--- src/rtl/cam_stream_pkg.sv ---
// Shared types and helpers for the camera-style stream transmitter.
// Holds the frame-timing state encoding and the test-pattern codes.
package cam_stream_pkg;

    typedef enum logic [2:0] {
        IDLE   = 3'd0,
        VSYNC  = 3'd1,
        VBACK  = 3'd2,
        HBLANK = 3'd3,
        ACTIVE = 3'd4
    } state_t;

    localparam logic [1:0] PAT_CONST = 2'd0;
    localparam logic [1:0] PAT_RAMP  = 2'd1;
    localparam logic [1:0] PAT_INCR  = 2'd2;
    localparam logic [1:0] PAT_XOR   = 2'd3;

    // Counter width for a range 0..n-1, never narrower than one bit.
    function automatic int cnt_width(input int n);
        return (n > 1) ? $clog2(n) : 1;
    endfunction

endpackage

--- src/rtl/cam_stream_tx_pattern.sv ---
// Combinational test-pattern source: maps (pattern, byte index, row,
// frame count) to one output byte; all arithmetic wraps modulo 256.
module cam_pattern_gen
    import cam_stream_pkg::*;
#(
    parameter logic [7:0] BASE_VAL = 8'd10
) (
    input  logic [1:0] pattern,
    input  logic [7:0] byte_idx,
    input  logic [7:0] row,
    input  logic [7:0] frame_cnt,
    output logic [7:0] pix_byte
);

    logic [7:0] ramp_step_s;

    // Pattern selection; the ramp repeats 10, 20, 30, 40 on the two low index bits.
    always_comb begin
        ramp_step_s = {6'd0, byte_idx[1:0]} + 8'd1;
        pix_byte    = BASE_VAL;
        case (pattern)
            PAT_CONST: pix_byte = BASE_VAL;
            PAT_RAMP:  pix_byte = ramp_step_s * 8'd10;
            PAT_INCR:  pix_byte = byte_idx + frame_cnt;
            PAT_XOR:   pix_byte = row ^ byte_idx;
            default:   pix_byte = BASE_VAL;
        endcase
    end

endmodule

--- src/rtl/cam_stream_tx.sv ---
// OV-style sensor stand-in: produces vsync/href frame timing and a byte
// stream with a one-cycle strobe per byte slot; all outputs registered.
module cam_stream_tx
    import cam_stream_pkg::*;
#(
    parameter int H_BYTES    = 320,
    parameter int V_LINES    = 150,
    parameter int BYTE_DIV   = 4,
    parameter int STROBE_OFS = 1,
    parameter int VSYNC_LEN  = 1,
    parameter int V_BACK     = 1,
    parameter int H_BLANK    = 1,
    parameter int BASE_VAL   = 10
) (
    input  logic       pclk,
    input  logic       reset,
    input  logic       enable,
    input  logic [1:0] pattern_sel,
    output logic       vsync,
    output logic       href,
    output logic [7:0] pix_data,
    output logic       pix_valid,
    output logic       frame_done,
    output logic       busy
);

    localparam int BW = cnt_width(H_BYTES);
    localparam int RW = cnt_width(V_LINES);
    localparam int SW = cnt_width(BYTE_DIV);

    localparam logic [BW-1:0] BYTE_LAST  = BW'(H_BYTES - 1);
    localparam logic [BW-1:0] BYTE_ONE   = BW'(1);
    localparam logic [RW-1:0] ROW_LAST   = RW'(V_LINES - 1);
    localparam logic [RW-1:0] ROW_ONE    = RW'(1);
    localparam logic [SW-1:0] SLOT_LAST  = SW'(BYTE_DIV - 1);
    localparam logic [SW-1:0] SLOT_ONE   = SW'(1);
    localparam logic [SW-1:0] STROBE_PRE = SW'(STROBE_OFS - 1);
    localparam logic [15:0]   VSYNC_LAST = 16'(VSYNC_LEN - 1);
    localparam logic [15:0]   VBACK_LAST = 16'(V_BACK - 1);
    localparam logic [15:0]   HBLK_LAST  = 16'(H_BLANK - 1);

    state_t        state_r;
    logic [15:0]   phase_cnt_r;
    logic [BW-1:0] byte_idx_r;
    logic [RW-1:0] row_r;
    logic [SW-1:0] slot_cnt_r;
    logic [7:0]    frame_cnt_r;
    logic [1:0]    pattern_r;
    logic [7:0]    gen_idx_s;
    logic [7:0]    gen_byte_s;

    // Index of the byte about to be loaded: 0 when entering a line, else the next slot.
    always_comb begin
        if (state_r == ACTIVE) begin
            gen_idx_s = 8'(byte_idx_r) + 8'd1;
        end else begin
            gen_idx_s = 8'd0;
        end
    end

    cam_pattern_gen #(
        .BASE_VAL (8'(BASE_VAL))
    ) u_pattern (
        .pattern   (pattern_r),
        .byte_idx  (gen_idx_s),
        .row       (8'(row_r)),
        .frame_cnt (frame_cnt_r),
        .pix_byte  (gen_byte_s)
    );

    // Frame timing FSM; every output is set on the edge that enters the state it belongs to.
    always_ff @(posedge pclk or posedge reset) begin
        if (reset) begin
            state_r     <= IDLE;
            phase_cnt_r <= 16'd0;
            byte_idx_r  <= '0;
            row_r       <= '0;
            slot_cnt_r  <= '0;
            frame_cnt_r <= 8'd0;
            pattern_r   <= PAT_CONST;
            vsync       <= 1'b0;
            href        <= 1'b0;
            pix_data    <= 8'd0;
            pix_valid   <= 1'b0;
            frame_done  <= 1'b0;
            busy        <= 1'b0;
        end else begin
            frame_done <= 1'b0;
            pix_valid  <= 1'b0;
            case (state_r)
                IDLE: begin
                    vsync <= 1'b0;
                    href  <= 1'b0;
                    busy  <= 1'b0;
                    if (enable) begin
                        state_r     <= VSYNC;
                        vsync       <= 1'b1;
                        busy        <= 1'b1;
                        phase_cnt_r <= 16'd0;
                        pattern_r   <= pattern_sel;
                    end
                end
                VSYNC: begin
                    if (phase_cnt_r == VSYNC_LAST) begin
                        state_r     <= VBACK;
                        vsync       <= 1'b0;
                        phase_cnt_r <= 16'd0;
                    end else begin
                        phase_cnt_r <= phase_cnt_r + 16'd1;
                    end
                end
                VBACK: begin
                    if (phase_cnt_r == VBACK_LAST) begin
                        state_r     <= HBLANK;
                        row_r       <= '0;
                        phase_cnt_r <= 16'd0;
                    end else begin
                        phase_cnt_r <= phase_cnt_r + 16'd1;
                    end
                end
                HBLANK: begin
                    if (phase_cnt_r == HBLK_LAST) begin
                        state_r    <= ACTIVE;
                        href       <= 1'b1;
                        byte_idx_r <= '0;
                        slot_cnt_r <= '0;
                        pix_data   <= gen_byte_s;
                    end else begin
                        phase_cnt_r <= phase_cnt_r + 16'd1;
                    end
                end
                ACTIVE: begin
                    if (slot_cnt_r != SLOT_LAST) begin
                        slot_cnt_r <= slot_cnt_r + SLOT_ONE;
                        pix_valid  <= (slot_cnt_r == STROBE_PRE);
                    end else if (byte_idx_r != BYTE_LAST) begin
                        slot_cnt_r <= '0;
                        byte_idx_r <= byte_idx_r + BYTE_ONE;
                        pix_data   <= gen_byte_s;
                    end else begin
                        // Last slot of the line: href falls on this edge.
                        href        <= 1'b0;
                        slot_cnt_r  <= '0;
                        byte_idx_r  <= '0;
                        phase_cnt_r <= 16'd0;
                        if (row_r == ROW_LAST) begin
                            row_r       <= '0;
                            frame_done  <= 1'b1;
                            frame_cnt_r <= frame_cnt_r + 8'd1;
                            if (enable) begin
                                state_r   <= VSYNC;
                                vsync     <= 1'b1;
                                pattern_r <= pattern_sel;
                            end else begin
                                state_r <= IDLE;
                                busy    <= 1'b0;
                            end
                        end else begin
                            row_r   <= row_r + ROW_ONE;
                            state_r <= HBLANK;
                        end
                    end
                end
                default: begin
                    state_r <= IDLE;
                    vsync   <= 1'b0;
                    href    <= 1'b0;
                    busy    <= 1'b0;
                end
            endcase
        end
    end

endmodule

--- config.mk ---
export PLATFORM = ihp-sg13g2
export DESIGN_NAME = cam_stream_tx
export DESIGN_NICKNAME = d
export VERILOG_FILES = /design/src/rtl/cam_stream_pkg.sv /design/src/rtl/cam_stream_tx_pattern.sv /design/src/rtl/cam_stream_tx.sv
export SDC_FILE = /design/constraint.sdc
export NUM_CORES = 1
export LEC_CHECK = 0
export BUFFER_PORTS_ARGS = -buffer_cell sg13g2_buf_4
export CAP_MARGIN = 20
export CORE_ASPECT_RATIO = 0.6
export CORE_MARGIN = 25
export CORE_UTILIZATION = 50
export DETAILED_ROUTE_END_ITERATION = 16
export PLACE_DENSITY_LB_ADDON = 0.08
export SLEW_MARGIN = 5
export SYNTH_ARGS = -nofsm -noshare
export SYNTH_HDL_FRONTEND = slang
export SYNTH_SLANG_ARGS = --single-unit
export TNS_END_PERCENT = 30
--- constraint.sdc ---
create_clock -name pclk -period 1.8 [get_ports pclk]
set_input_delay 0.36 -clock pclk [delete_from_list [all_inputs] [get_ports pclk]]
set_output_delay 0.36 -clock pclk [all_outputs]
set_load 0.02 [all_outputs]
--- ihp-sg13g2_excerpts/config.mk ---
# From ihp-sg13g2/config.mk (excerpt)
# A value set with ?= is a default, which the design's own settings replace.
export DONT_USE_CELLS += \
sg13g2_lgcp_1 \
sg13g2_sighold \
sg13g2_slgcp_1 \
sg13g2_dfrbp_2
export IO_PLACER_V ?= Metal2
export IO_PLACER_H ?= Metal3
export MIN_ROUTING_LAYER    ?= Metal2
export MAX_ROUTING_LAYER    ?= Metal5
--- ihp-sg13g2_excerpts/tech.lef ---
# From ihp-sg13g2/lef/sg13g2_tech.lef (excerpt)
LAYER Metal2
  TYPE ROUTING ;
  DIRECTION VERTICAL ;
  PITCH 0.48 ;
  WIDTH 0.20 ;
END Metal2
LAYER Metal3
  TYPE ROUTING ;
  DIRECTION HORIZONTAL ;
  PITCH 0.42 ;
  WIDTH 0.20 ;
END Metal3
LAYER Metal4
  TYPE ROUTING ;
  DIRECTION VERTICAL ;
  PITCH 0.48 ;
  WIDTH 0.20 ;
END Metal4
LAYER Metal5
  TYPE ROUTING ;
  DIRECTION HORIZONTAL ;
  PITCH 0.42 ;
  WIDTH 0.20 ;
END Metal5
# From ihp-sg13g2/lef/sg13g2_stdcell.lef (excerpt)
SITE CoreSite
  CLASS CORE ;
  SIZE 0.48 BY 3.78 ;
END CoreSite
--- ihp-sg13g2_excerpts/setRC.tcl ---
# From ihp-sg13g2/setRC.tcl (excerpt)
# kohm/um and pF/um, for estimates until the routed wires are extracted.
set_layer_rc -layer Metal2 -resistance 2.53519E-03 -capacitance 1.69121E-04
set_layer_rc -layer Metal3 -resistance 1.54329E-03 -capacitance 1.82832E-04
set_layer_rc -layer Metal4 -resistance 6.31424E-04 -capacitance 1.66454E-04
set_layer_rc -layer Metal5 -resistance 6.84051E-04 -capacitance 8.57431E-05
set_wire_rc -signal -resistance 2.07259E-03 -capacitance 1.73072E-04
set_wire_rc -clock -resistance 2.48603E-03 -capacitance 1.44812E-04
--- ihp-sg13g2_excerpts/cells.lib ---
/* An excerpt, not the whole library; the values are those that the flow read. It holds, for a
   selection of cell families, the type with the most total area after synthesis. It also covers
   part of the worst setup path after synthesis. Some of that path's arcs have their delay table, in
   full. Of an arc's conditions, only those that set its delay on the path are kept. Further tables
   are examples, with their first few index points only. Everything else is left out. */
/* ihp-sg13g2/lib/sg13g2_stdcell_typ_1p20V_25C.lib */
library (sg13g2_stdcell_typ_1p20V_25C) {
  delay_model : table_lookup;
  capacitive_load_unit (1,pf);
  leakage_power_unit : "1pW";
  time_unit : "1ns";
  voltage_unit : "1V";
  input_threshold_pct_fall : 50;
  input_threshold_pct_rise : 50;
  nom_temperature : 25;
  nom_voltage : 1.2;
  output_threshold_pct_fall : 50;
  output_threshold_pct_rise : 50;
  slew_lower_threshold_pct_fall : 20;
  slew_lower_threshold_pct_rise : 20;
  slew_upper_threshold_pct_fall : 80;
  slew_upper_threshold_pct_rise : 80;
  operating_conditions (sg13g2_stdcell_typ_1p20V_25C) {
    process : 1;
    temperature : 25;
    voltage : 1.2;
  }
  lu_table_template (TIMING_DELAY_7x7ds1) {
    variable_1 : input_net_transition;
    variable_2 : total_output_net_capacitance;
  }
  power_lut_template (passive_POWER_7x1ds1) {
    variable_1 : input_transition_time;
  }
  cell (sg13g2_a21oi_1) {
    area : 9.072;
    cell_leakage_power : 114.477;
    pin (Y) {
      direction : "output";
      function : "!((A1*A2)+B1)";
      max_capacitance : 0.3;
    }
    pin (A1) {
      direction : "input";
      capacitance : 0.00301392;
      rise_capacitance : 0.00298592;
      fall_capacitance : 0.00304192;
    }
    pin (A2) {
      direction : "input";
      capacitance : 0.00304949;
      rise_capacitance : 0.00309582;
      fall_capacitance : 0.00300316;
    }
    pin (B1) {
      direction : "input";
      capacitance : 0.00287829;
      rise_capacitance : 0.0029488;
      fall_capacitance : 0.00280779;
    }
  }
  cell (sg13g2_buf_4) {
    area : 14.5152;
    pin (X) {
      direction : "output";
      function : "A";
      max_capacitance : 1.2;
      timing () {
        related_pin : "A";
        timing_sense : positive_unate;
        timing_type : combinational;
        cell_rise (TIMING_DELAY_7x7ds1) {
          index_1 ("0.0186, 0.0966, 0.174, 0.3294, 0.6408, 1.263, 2.5074");
          index_2 ("0.001, 0.0936, 0.156, 0.2592, 0.432, 0.72, 1.2");
          values ( \
            "0.0708627, 0.146472, 0.190494, 0.262318, 0.382614, 0.582578, 0.915767", \
            "0.112562, 0.189354, 0.233147, 0.305124, 0.425221, 0.625319, 0.958699", \
            "0.142069, 0.221334, 0.264958, 0.336668, 0.456993, 0.657009, 0.989728", \
            "0.186016, 0.270647, 0.313167, 0.384914, 0.504516, 0.704125, 1.03711", \
            "0.250398, 0.343617, 0.387176, 0.458528, 0.576566, 0.774763, 1.10751", \
            "0.343592, 0.452729, 0.497676, 0.567669, 0.685707, 0.882699, 1.21466", \
            "0.476174, 0.609273, 0.659483, 0.731131, 0.84833, 1.04444, 1.3752" \
          );
        }
      }
    }
    pin (A) {
      direction : "input";
      capacitance : 0.00370215;
      rise_capacitance : 0.0038592;
      fall_capacitance : 0.00354511;
    }
  }
  cell (sg13g2_dfrbpq_1) {
    area : 48.9888;
    cell_leakage_power : 510.516;
    pin (Q) {
      direction : "output";
      function : "IQ";
      max_capacitance : 0.3;
    }
    pin (CLK) {
      direction : "input";
      capacitance : 0.00276968;
      rise_capacitance : 0.00296935;
      fall_capacitance : 0.00253673;
      internal_power () {
        rise_power (passive_POWER_7x1ds1) {
          index_1 ("0.0186, 0.0966");
          values ( \
            "0.0110468, 0.0106605" \
          );
        }
      }
    }
    pin (D) {
      direction : "input";
      capacitance : 0.00141962;
      rise_capacitance : 0.00140953;
      fall_capacitance : 0.00142972;
    }
    pin (RESET_B) {
      direction : "input";
      capacitance : 0.00508666;
      rise_capacitance : 0.00509659;
      fall_capacitance : 0.00507838;
    }
    ff (IQ,IQN) {
      clear : "RESET_B'";
      clocked_on : "CLK";
      next_state : "D";
    }
  }
  cell (sg13g2_nor2_1) {
    area : 7.2576;
    pin (Y) {
      direction : "output";
      function : "!(A+B)";
      max_capacitance : 0.3;
      timing () {
        related_pin : "B";
        timing_sense : negative_unate;
        timing_type : combinational;
        cell_rise (TIMING_DELAY_7x7ds1) {
          index_1 ("0.0186, 0.0966, 0.174, 0.3294, 0.6408, 1.263, 2.5074");
          index_2 ("0.001, 0.0234, 0.039, 0.0648, 0.108, 0.18, 0.3");
          values ( \
            "0.0354437, 0.167884, 0.257977, 0.406183, 0.654438, 1.06774, 1.75696", \
            "0.0583183, 0.203188, 0.293381, 0.442158, 0.690831, 1.10461, 1.79402", \
            "0.0706742, 0.236449, 0.327929, 0.476635, 0.725244, 1.14, 1.82824", \
            "0.0875366, 0.294866, 0.395804, 0.54924, 0.798443, 1.21217, 1.90141", \
            "0.110238, 0.382659, 0.507416, 0.682432, 0.944948, 1.36212, 2.05097", \
            "0.139966, 0.503209, 0.664244, 0.885028, 1.19355, 1.64636, 2.34522", \
            "0.178398, 0.659607, 0.878351, 1.16965, 1.5666, 2.11326, 2.89652" \
          );
        }
      }
    }
    pin (A) {
      direction : "input";
      capacitance : 0.00304068;
      rise_capacitance : 0.00301218;
      fall_capacitance : 0.00306918;
    }
    pin (B) {
      direction : "input";
      capacitance : 0.00291906;
      rise_capacitance : 0.00299277;
      fall_capacitance : 0.00284534;
    }
  }
  cell (sg13g2_o21ai_1) {
    area : 9.072;
    cell_leakage_power : 126.64;
    pin (Y) {
      direction : "output";
      function : "!((A1+A2)*B1)";
      max_capacitance : 0.3;
    }
    pin (A1) {
      direction : "input";
      capacitance : 0.00337155;
      rise_capacitance : 0.00346418;
      fall_capacitance : 0.00327892;
    }
    pin (A2) {
      direction : "input";
      capacitance : 0.0033406;
      rise_capacitance : 0.00352754;
      fall_capacitance : 0.00315366;
    }
    pin (B1) {
      direction : "input";
      capacitance : 0.00320963;
      rise_capacitance : 0.00329962;
      fall_capacitance : 0.00311964;
    }
  }
  cell (sg13g2_xnor2_1) {
    area : 14.5152;
    cell_leakage_power : 194.767;
    pin (Y) {
      direction : "output";
      function : "!(A^B)";
      max_capacitance : 0.3;
    }
    pin (A) {
      direction : "input";
      capacitance : 0.00562179;
      rise_capacitance : 0.00565498;
      fall_capacitance : 0.0055886;
    }
    pin (B) {
      direction : "input";
      capacitance : 0.00508831;
      rise_capacitance : 0.00510961;
      fall_capacitance : 0.00506701;
    }
  }
  cell (sg13g2_xor2_1) {
    area : 14.5152;
    pin (X) {
      direction : "output";
      function : "(A^B)";
      max_capacitance : 0.3;
      timing () {
        related_pin : "B";
        timing_sense : positive_unate;
        timing_type : combinational;
        when : "!A";
        cell_rise (TIMING_DELAY_7x7ds1) {
          index_1 ("0.0186, 0.0966, 0.174, 0.3294, 0.6408, 1.263, 2.5074");
          index_2 ("0.001, 0.0234, 0.039, 0.0648, 0.108, 0.18, 0.3");
          values ( \
            "0.0748588, 0.203347, 0.292217, 0.440351, 0.688996, 1.10486, 1.79748", \
            "0.106176, 0.236836, 0.326459, 0.474968, 0.723575, 1.1395, 1.83238", \
            "0.127468, 0.258204, 0.347816, 0.496313, 0.745252, 1.16054, 1.85355", \
            "0.158904, 0.289961, 0.379787, 0.528071, 0.776976, 1.1926, 1.8856", \
            "0.203132, 0.33678, 0.426962, 0.574869, 0.823816, 1.23898, 1.93141", \
            "0.26273, 0.40308, 0.493507, 0.641577, 0.890709, 1.30495, 1.99694", \
            "0.338786, 0.497061, 0.586137, 0.734581, 0.983348, 1.39776, 2.08997" \
          );
        }
      }
    }
    pin (A) {
      direction : "input";
      capacitance : 0.00574527;
      rise_capacitance : 0.00581365;
      fall_capacitance : 0.00567688;
    }
    pin (B) {
      direction : "input";
      capacitance : 0.00513561;
      rise_capacitance : 0.00521677;
      fall_capacitance : 0.00505445;
    }
  }
}
# Word level (Yosys, flattened, before mapping)
# Cells that the tools add are included.
# Widths: inputs -> output; s select.
[word_totals]
regBits = 61
in_bits = 5
out_inout_bits = 13
elab_cells = 131
[op_classes]
addsub = 8
mul = 1
eq_ne = 21
mux = 60
n_bitwise = 6
n_reduce_logical = 22
[ops]
columns = ["op", "count"]
rows = [
  ["$mux 16", 5],
  ["$mux 8", 8],
  ["$pmux 16 s4", 1],
  ["$pmux 8 s2", 2],
  ["$pmux 8 s4", 1],
  ["$mux 9", 3],
  ["$add 8x1->8 const B", 3],
  ["$mux 3", 7],
  ["$mux 1", 20],
  ["$ne 2x2->1 const B", 10],
  ["$reduce_and 4->1", 5],
  ["$pmux 9 s2", 1],
  ["$add 16x1->16 const B", 1],
  ["$logic_not 16->1", 1],
  ["$pmux 3 s5", 1],
  ["$mux 2", 6],
  ["$reduce_and 6->1", 2],
  ["$reduce_and 5->1", 2],
  ["$add 9x1->9 const B", 1],
  ["$ne 9x9->1 const B", 1],
  ["$add 8x8->8", 1],
  ["$eq 8x8->1 const B", 1],
  ["$mul 8x3->7 const B", 1],
  ["$pmux 2 s2", 2],
  ["other kinds (20)", 32],
]

# Logic depth before layout (Yosys ltp)
[depth]
word_depth = 8
ltp_mapped = 13
depth_no_buf = 8

# By module
# A second synthesis with hierarchy kept.
[unflattened]
cells_unflattened = 445
hier_area_um2 = 7028.8
[by_module_without_submodules]
columns = ["module", "instances", "cells_per_inst", "area_per_inst_um2", "seq_area_each_um2"]
rows = [
  ["cam_stream_tx", 1, 348, 6011.0, 2988.3],
  ["cam_pattern_gen", 1, 97, 1017.8, 0.0],
]

# Worst setup path after synthesis
# No wires, ideal clock.
[synth_timing]
path_kind = "flip-flop to flip-flop"
from = "register byte_idx_r[2]"
to = "register frame_cnt_r[7]"
setup_time_ns = 0.123
t_arrival_ns = 1.498
required_time_ns = 1.677
setup_slack_ns = 0.179
path_stages_with_launch = 13
path_cell_list = "dfrbpq_1 -> buf_8 -> nand3_1 -> buf_2 -> or4_1 -> buf_4 -> nor4_2 -> and2_2 -> and2_1 -> buf_4 -> nand4_1 -> nor2_1 -> xor2_1"
[synth_between]
elab_chain_len = 3
[synth_lines]
columns = ["element", "line", "source"]
rows = [
  ["start: declaration", "cam_stream_tx.sv:44", "logic [BW-1:0] byte_idx_r;"],
  ["start signal: assignment", "cam_stream_tx.sv:138", "byte_idx_r <= byte_idx_r + BYTE_ONE;"],
  ["$ne 9x9->1", "cam_stream_tx.sv:136", "end else if (byte_idx_r != BYTE_LAST) begin"],
  ["$not 1->1 (no source line)", "n/a", ""],
  ["$reduce_and 4->1 (no source line)", "n/a", ""],
  ["end signal: assignment", "cam_stream_tx.sv:149", "frame_cnt_r <= frame_cnt_r + 8'd1;"],
  ["end: declaration", "cam_stream_tx.sv:47", "logic [7:0] frame_cnt_r;"],
]
# No other way between the ends.
# A chain may end at the register's enable or synchronous reset.

# Final worst setup path
[layout_timing]
from = "register byte_idx_r[1]"
to = "register pix_data[7]"
[layout_between]
elab_chain_len = 8
word_cells_on_any_way = 14
cone_classes = "add/sub (3); mul (1); eq/ne (2); mux (6); bitwise (1); reduce/logical (1)"
[layout_lines]
columns = ["element", "line", "source"]
rows = [
  ["$add 8x1->8", "cam_stream_tx.sv:55", "gen_idx_s = 8'(byte_idx_r) + 8'd1;"],
  ["$mux 8", "cam_stream_tx.sv:54", "if (state_r == ACTIVE) begin"],
  ["$add 2x1->3", "cam_stream_tx_pattern.sv:19", "ramp_step_s = {6'd0, byte_idx[1:0]} + 8'd1;"],
  ["$mul 8x3->7", "cam_stream_tx_pattern.sv:23", "PAT_RAMP: pix_byte = ramp_step_s * 8'd10;"],
  ["$pmux 8 s4", "cam_stream_tx_pattern.sv:21", "case (pattern)"],
  ["$mux 8", "cam_stream_tx.sv:136", ""],
  ["$mux 8", "cam_stream_tx.sv:133", "if (slot_cnt_r != SLOT_LAST) begin"],
  ["$pmux 8 s2", "cam_stream_tx.sv:90", "case (state_r)"],
  ["end signal: assignment", "cam_stream_tx.sv:127", "pix_data <= gen_byte_s;"],
  ["end signal: assignment", "cam_stream_tx.sv:139", "pix_data <= gen_byte_s;"],
  ["end: declaration", "cam_stream_tx.sv:21", "output logic [7:0] pix_data,"],
]
# Several ways; a longest one is shown, not always the timed one. The select of a mux whose other input is x is not followed.

# Use of the excerpt's cells after synthesis
[synth_cell_usage]
columns = ["cell", "count", "total_area_um2"]
rows = [
  ["dfrbpq_1", 61, 2988.3],
  ["o21ai_1", 74, 671.3],
  ["xnor2_1", 21, 304.8],
  ["a21oi_1", 33, 299.4],
  ["nor2_1", 34, 246.8],
  ["buf_4", 6, 87.1],
  ["xor2_1", 6, 87.1],
  ["other types (28)", 265, 2632.1],
  ["all cells", 500, 7316.8],
]

# Worst setup path after synthesis, arc by arc
# No wires, ideal clock.
[synth_launch]
path_kind = "flip-flop to flip-flop"
launch_clock_arrival_ns = 0.0000
[synth_path_arcs]
columns = ["cell", "arc", "edge_in_out", "input_slew_ns", "output_load_pF", "arc_delay_ns", "out_arrival_ns"]
rows = [
  ["dfrbpq_1", "CLK -> Q", "rise -> rise", 0.0000, 0.0087, 0.1698, 0.1698],
  ["buf_8", "A -> X", "rise -> rise", 0.0467, 0.0265, 0.0796, 0.2493],
  ["nand3_1", "C -> Y", "rise -> fall", 0.0279, 0.0026, 0.0698, 0.3191],
  ["buf_2", "A -> X", "fall -> fall", 0.0487, 0.0172, 0.0969, 0.4160],
  ["or4_1", "B -> X", "fall -> fall", 0.0399, 0.0036, 0.1985, 0.6145],
  ["buf_4", "A -> X", "fall -> fall", 0.0447, 0.0258, 0.0923, 0.7068],
  ["nor4_2", "C -> Y", "fall -> rise", 0.0352, 0.0077, 0.1370, 0.8438],
  ["and2_2", "B -> X", "rise -> rise", 0.1286, 0.0077, 0.1418, 0.9855],
  ["and2_1", "B -> X", "rise -> rise", 0.0371, 0.0039, 0.0870, 1.0725],
  ["buf_4", "A -> X", "rise -> rise", 0.0310, 0.0144, 0.0885, 1.1610],
  ["nand4_1", "D -> Y", "rise -> fall", 0.0324, 0.0079, 0.1426, 1.3036],
  ["nor2_1", "B -> Y", "fall -> rise", 0.1282, 0.0052, 0.0922, 1.3959],
  ["xor2_1", "B -> X", "rise -> rise", 0.0802, 0.0014, 0.1020, 1.4978],
]
[synth_capture]
t_arrival_ns = 1.4978
required_time_ns = 1.6769
setup_slack_ns = 0.1790

==> reports/results.ini <==
[power]
ir_worst_vdd_mv=13.2
power.density_nw_per_um2=444
leakage_nw=414

[floorplan]
tapCellCount=0
die_h_um=144
die-area_um2=29600
start_util_pct=51.9
rows=24
core_um2=14100
ios=18
die_x_um=206

[outcome]
violations=fanout limit
status=complete, but fails checks

[synth]
synth.most_common_cell=o21ai_1
synth_cells=500
synth_top_flop_cell=dfrbpq_1
ys_top_cells_by_count=o21ai_1 (74), dfrbpq_1 (61), nand2_1 (37)
yosysTopAreaCell=dfrbpq_1
ys.warnings.count=1
syn_area_um2=7320
ys_ff_latch=61
ys_seq_area_share_pct=40.8
synth_cell_type_count=35
synth_area_per_cell_um2=14.6
syn-num-nets=505
synthTopCellsByArea=dfrbpq_1 (41%), o21ai_1 (9.2%), xnor2_1 (4.2%)
yosysTopAreaCellShare_pct=40.8

[global_route]
grtUsageTotal_pct=6.91
grt_pass1_vias=3756
gr-total-overflow=0
grt_max_degree=17
antenna_found_initial=0
grt_pass1_wl_um=23300

[critical_path]
end_kind=register
crit_family=compound AO/OA/AOI/OAI gates
timing.critical_path.buf_inv=1
slowest_stage=dfrbpq_1
cp-start-kind=register
critical_path_class=register to register
worstPathMaxFanout=8
cpPeakStageDelay_ps=240
cp_cell_sequence=buf_2 -> and3_1 -> a221oi_1 -> a21o_1 -> a21o_1 -> a21o_1 -> a22oi_1 -> mux2_1 -> a22oi_1
crit_path_frequent_cell=a21o_1
crit_required_ps=1970
worstPathArrival_ps=1870

[route]
wl_metal2_um=6210
num_vias=3560
routedWlPerCell_um=26.1
viasPerCell=6.50
first_pass_iters=4
antenna_left=0
wl_metal4_um=116
wl_metal3_um=7990
totalWireLength_um=14300
drc=0
drt_iter0_markers=268

[timing]
worst_slack_ps=102
finalSetupViolCount=0
drv_slew=0
final-hold-violation-count=0
rsz0062_at_grt=false
worstMarginPinSlew_ps=335
drv_fanout=1
finalCriticalPeriod_ps=1700
worst_hold_slack_ps=272
slew_headroom_pct=86.7
finClkSkew_ps=12.0
fin_crit_sh_pct=94.3
fmaxAchievable_mhz=589
fin_setup_tns_ps=0

[finish]
fin_util_pct=58.7
final_cell_area_um2=8280
area_growth_pct=13.2
drive_above_1_share_pct=9.67
finalNetCount=552
diodes=0

[placement]
postPlaceCellArea_um2=7490
place.gp.congestion=0.496
dp_hpwl_um=11200
portBuffers=17
place_ws_ps=87.3

[cts]
ctsHoldBuffers=0
tritoncts=built
cts_sinks=61
htreeDepth=4
clk_path_buf_depth=2
cts_made_buffers=17
cts.clk_slew.worst_paths_ps=30
clk_latency_ps=300
cts_root_buffer=buf_8

[worst_hold_path]
holdCritPathClass=input port to register

[run]
cap_violations=0

## state kept, by name, summed over array words and instances, names as in the netlist, 2 cells and up
register and flops:
phase_cnt_r 16, byte_idx_r 9, frame_cnt_r 8, pix_data 8
row_r 8, state_r 3, pattern_r 2, slot_cnt_r 2
## where the power goes
group	switching (mW)	internal, mW
registers	0.000534	1.81
logic	0.0233	0.0113
clock network	0.504	1.33
## layout by cell type (no fill, tap or decap), types with 5 or more instances in the layout
master    synthesis  routed
or3_1             5       5
nand3_1          24      24
xor2_1            6       6
a22oi_1          17      17
buf_1            26      54
inv_1            24      27
nand2b_1         11      11
buf_2            14       8
xnor2_1          21      21
nand2_1          37      37
nor3_1           11      11
nor4_1            7       6
mux2_1           11      11
a21oi_1          33      33
and2_1           21      21
dfrbpq_1         61      61
o21ai_1          74      74
and3_1            6       6
nor2_1           34      34
buf_16            0      16
buf_4             6      17
a21o_1           14      14
## metrics by stage
step | cells | total power, mW
2_1_floorplan | 500 | 1.84
5_1_grt | 548 | 3.77
4_1_cts | 546 | 3.70
3_5_place_dp | 526 | 1.86
6_report | 548 | 3.68
3_3_place_gp | 526 | 1.86
## per-layer routing
| metal | track usage [%] | part of all wire [%] | vias up |
|---|---|---|---|
| Metal2 | 14.1 | 43 | 1681 |
| Metal5 | 0 | 0 | - |
| Metal3 | 13.5 | 56 | 32 |
| Metal4 | 0 | 0.81 | 0 |
| Metal1 | - | - | 1847 |
## cell families after synthesis
family,after synthesis,synth area share [%]
AOI/OAI and AO/OA,139,18.4
xor gates and xnor gates,27,5.36
buffers and inverters,76,9.22
DFF,61,40.8
muxes,11,2.73
and+or+nand+nor,186,23.4
## layout make-up
cell class	instances	area, um2
fill	769	5820
timing repair buffer	80	735
multi-input combinational	363	3670
clock inverter	3	16.3
inverter	24	131
sequential	61	2990
clock buffer	17	749
## path summary, 6_finish.rpt
kind / from / endpoint / slack [ps] / depth (start not counted)
setup / recovery: byte_idx_r[1] / pix_data[7] / 100 / 9
hold / removal: pattern_sel[0] / pattern_r[0] / 270 / 2
setup reg to reg: byte_idx_r[1] / pix_data[7] / 100 / 9
hold reg to reg: pix_data[2] / pix_data[2] / 290 / 2
max in group asynchronous: reset / frame_cnt_r[2] / 960 / 4
min in group asynchronous: reset / busy / 410 / 2
## timing repair
action,in CTS,in global routing
setup endpoints to repair,0,18
setup buffers,0,2
gates resized for setup,0,2
No activity file was read; power rests on OpenSTA's default activity.
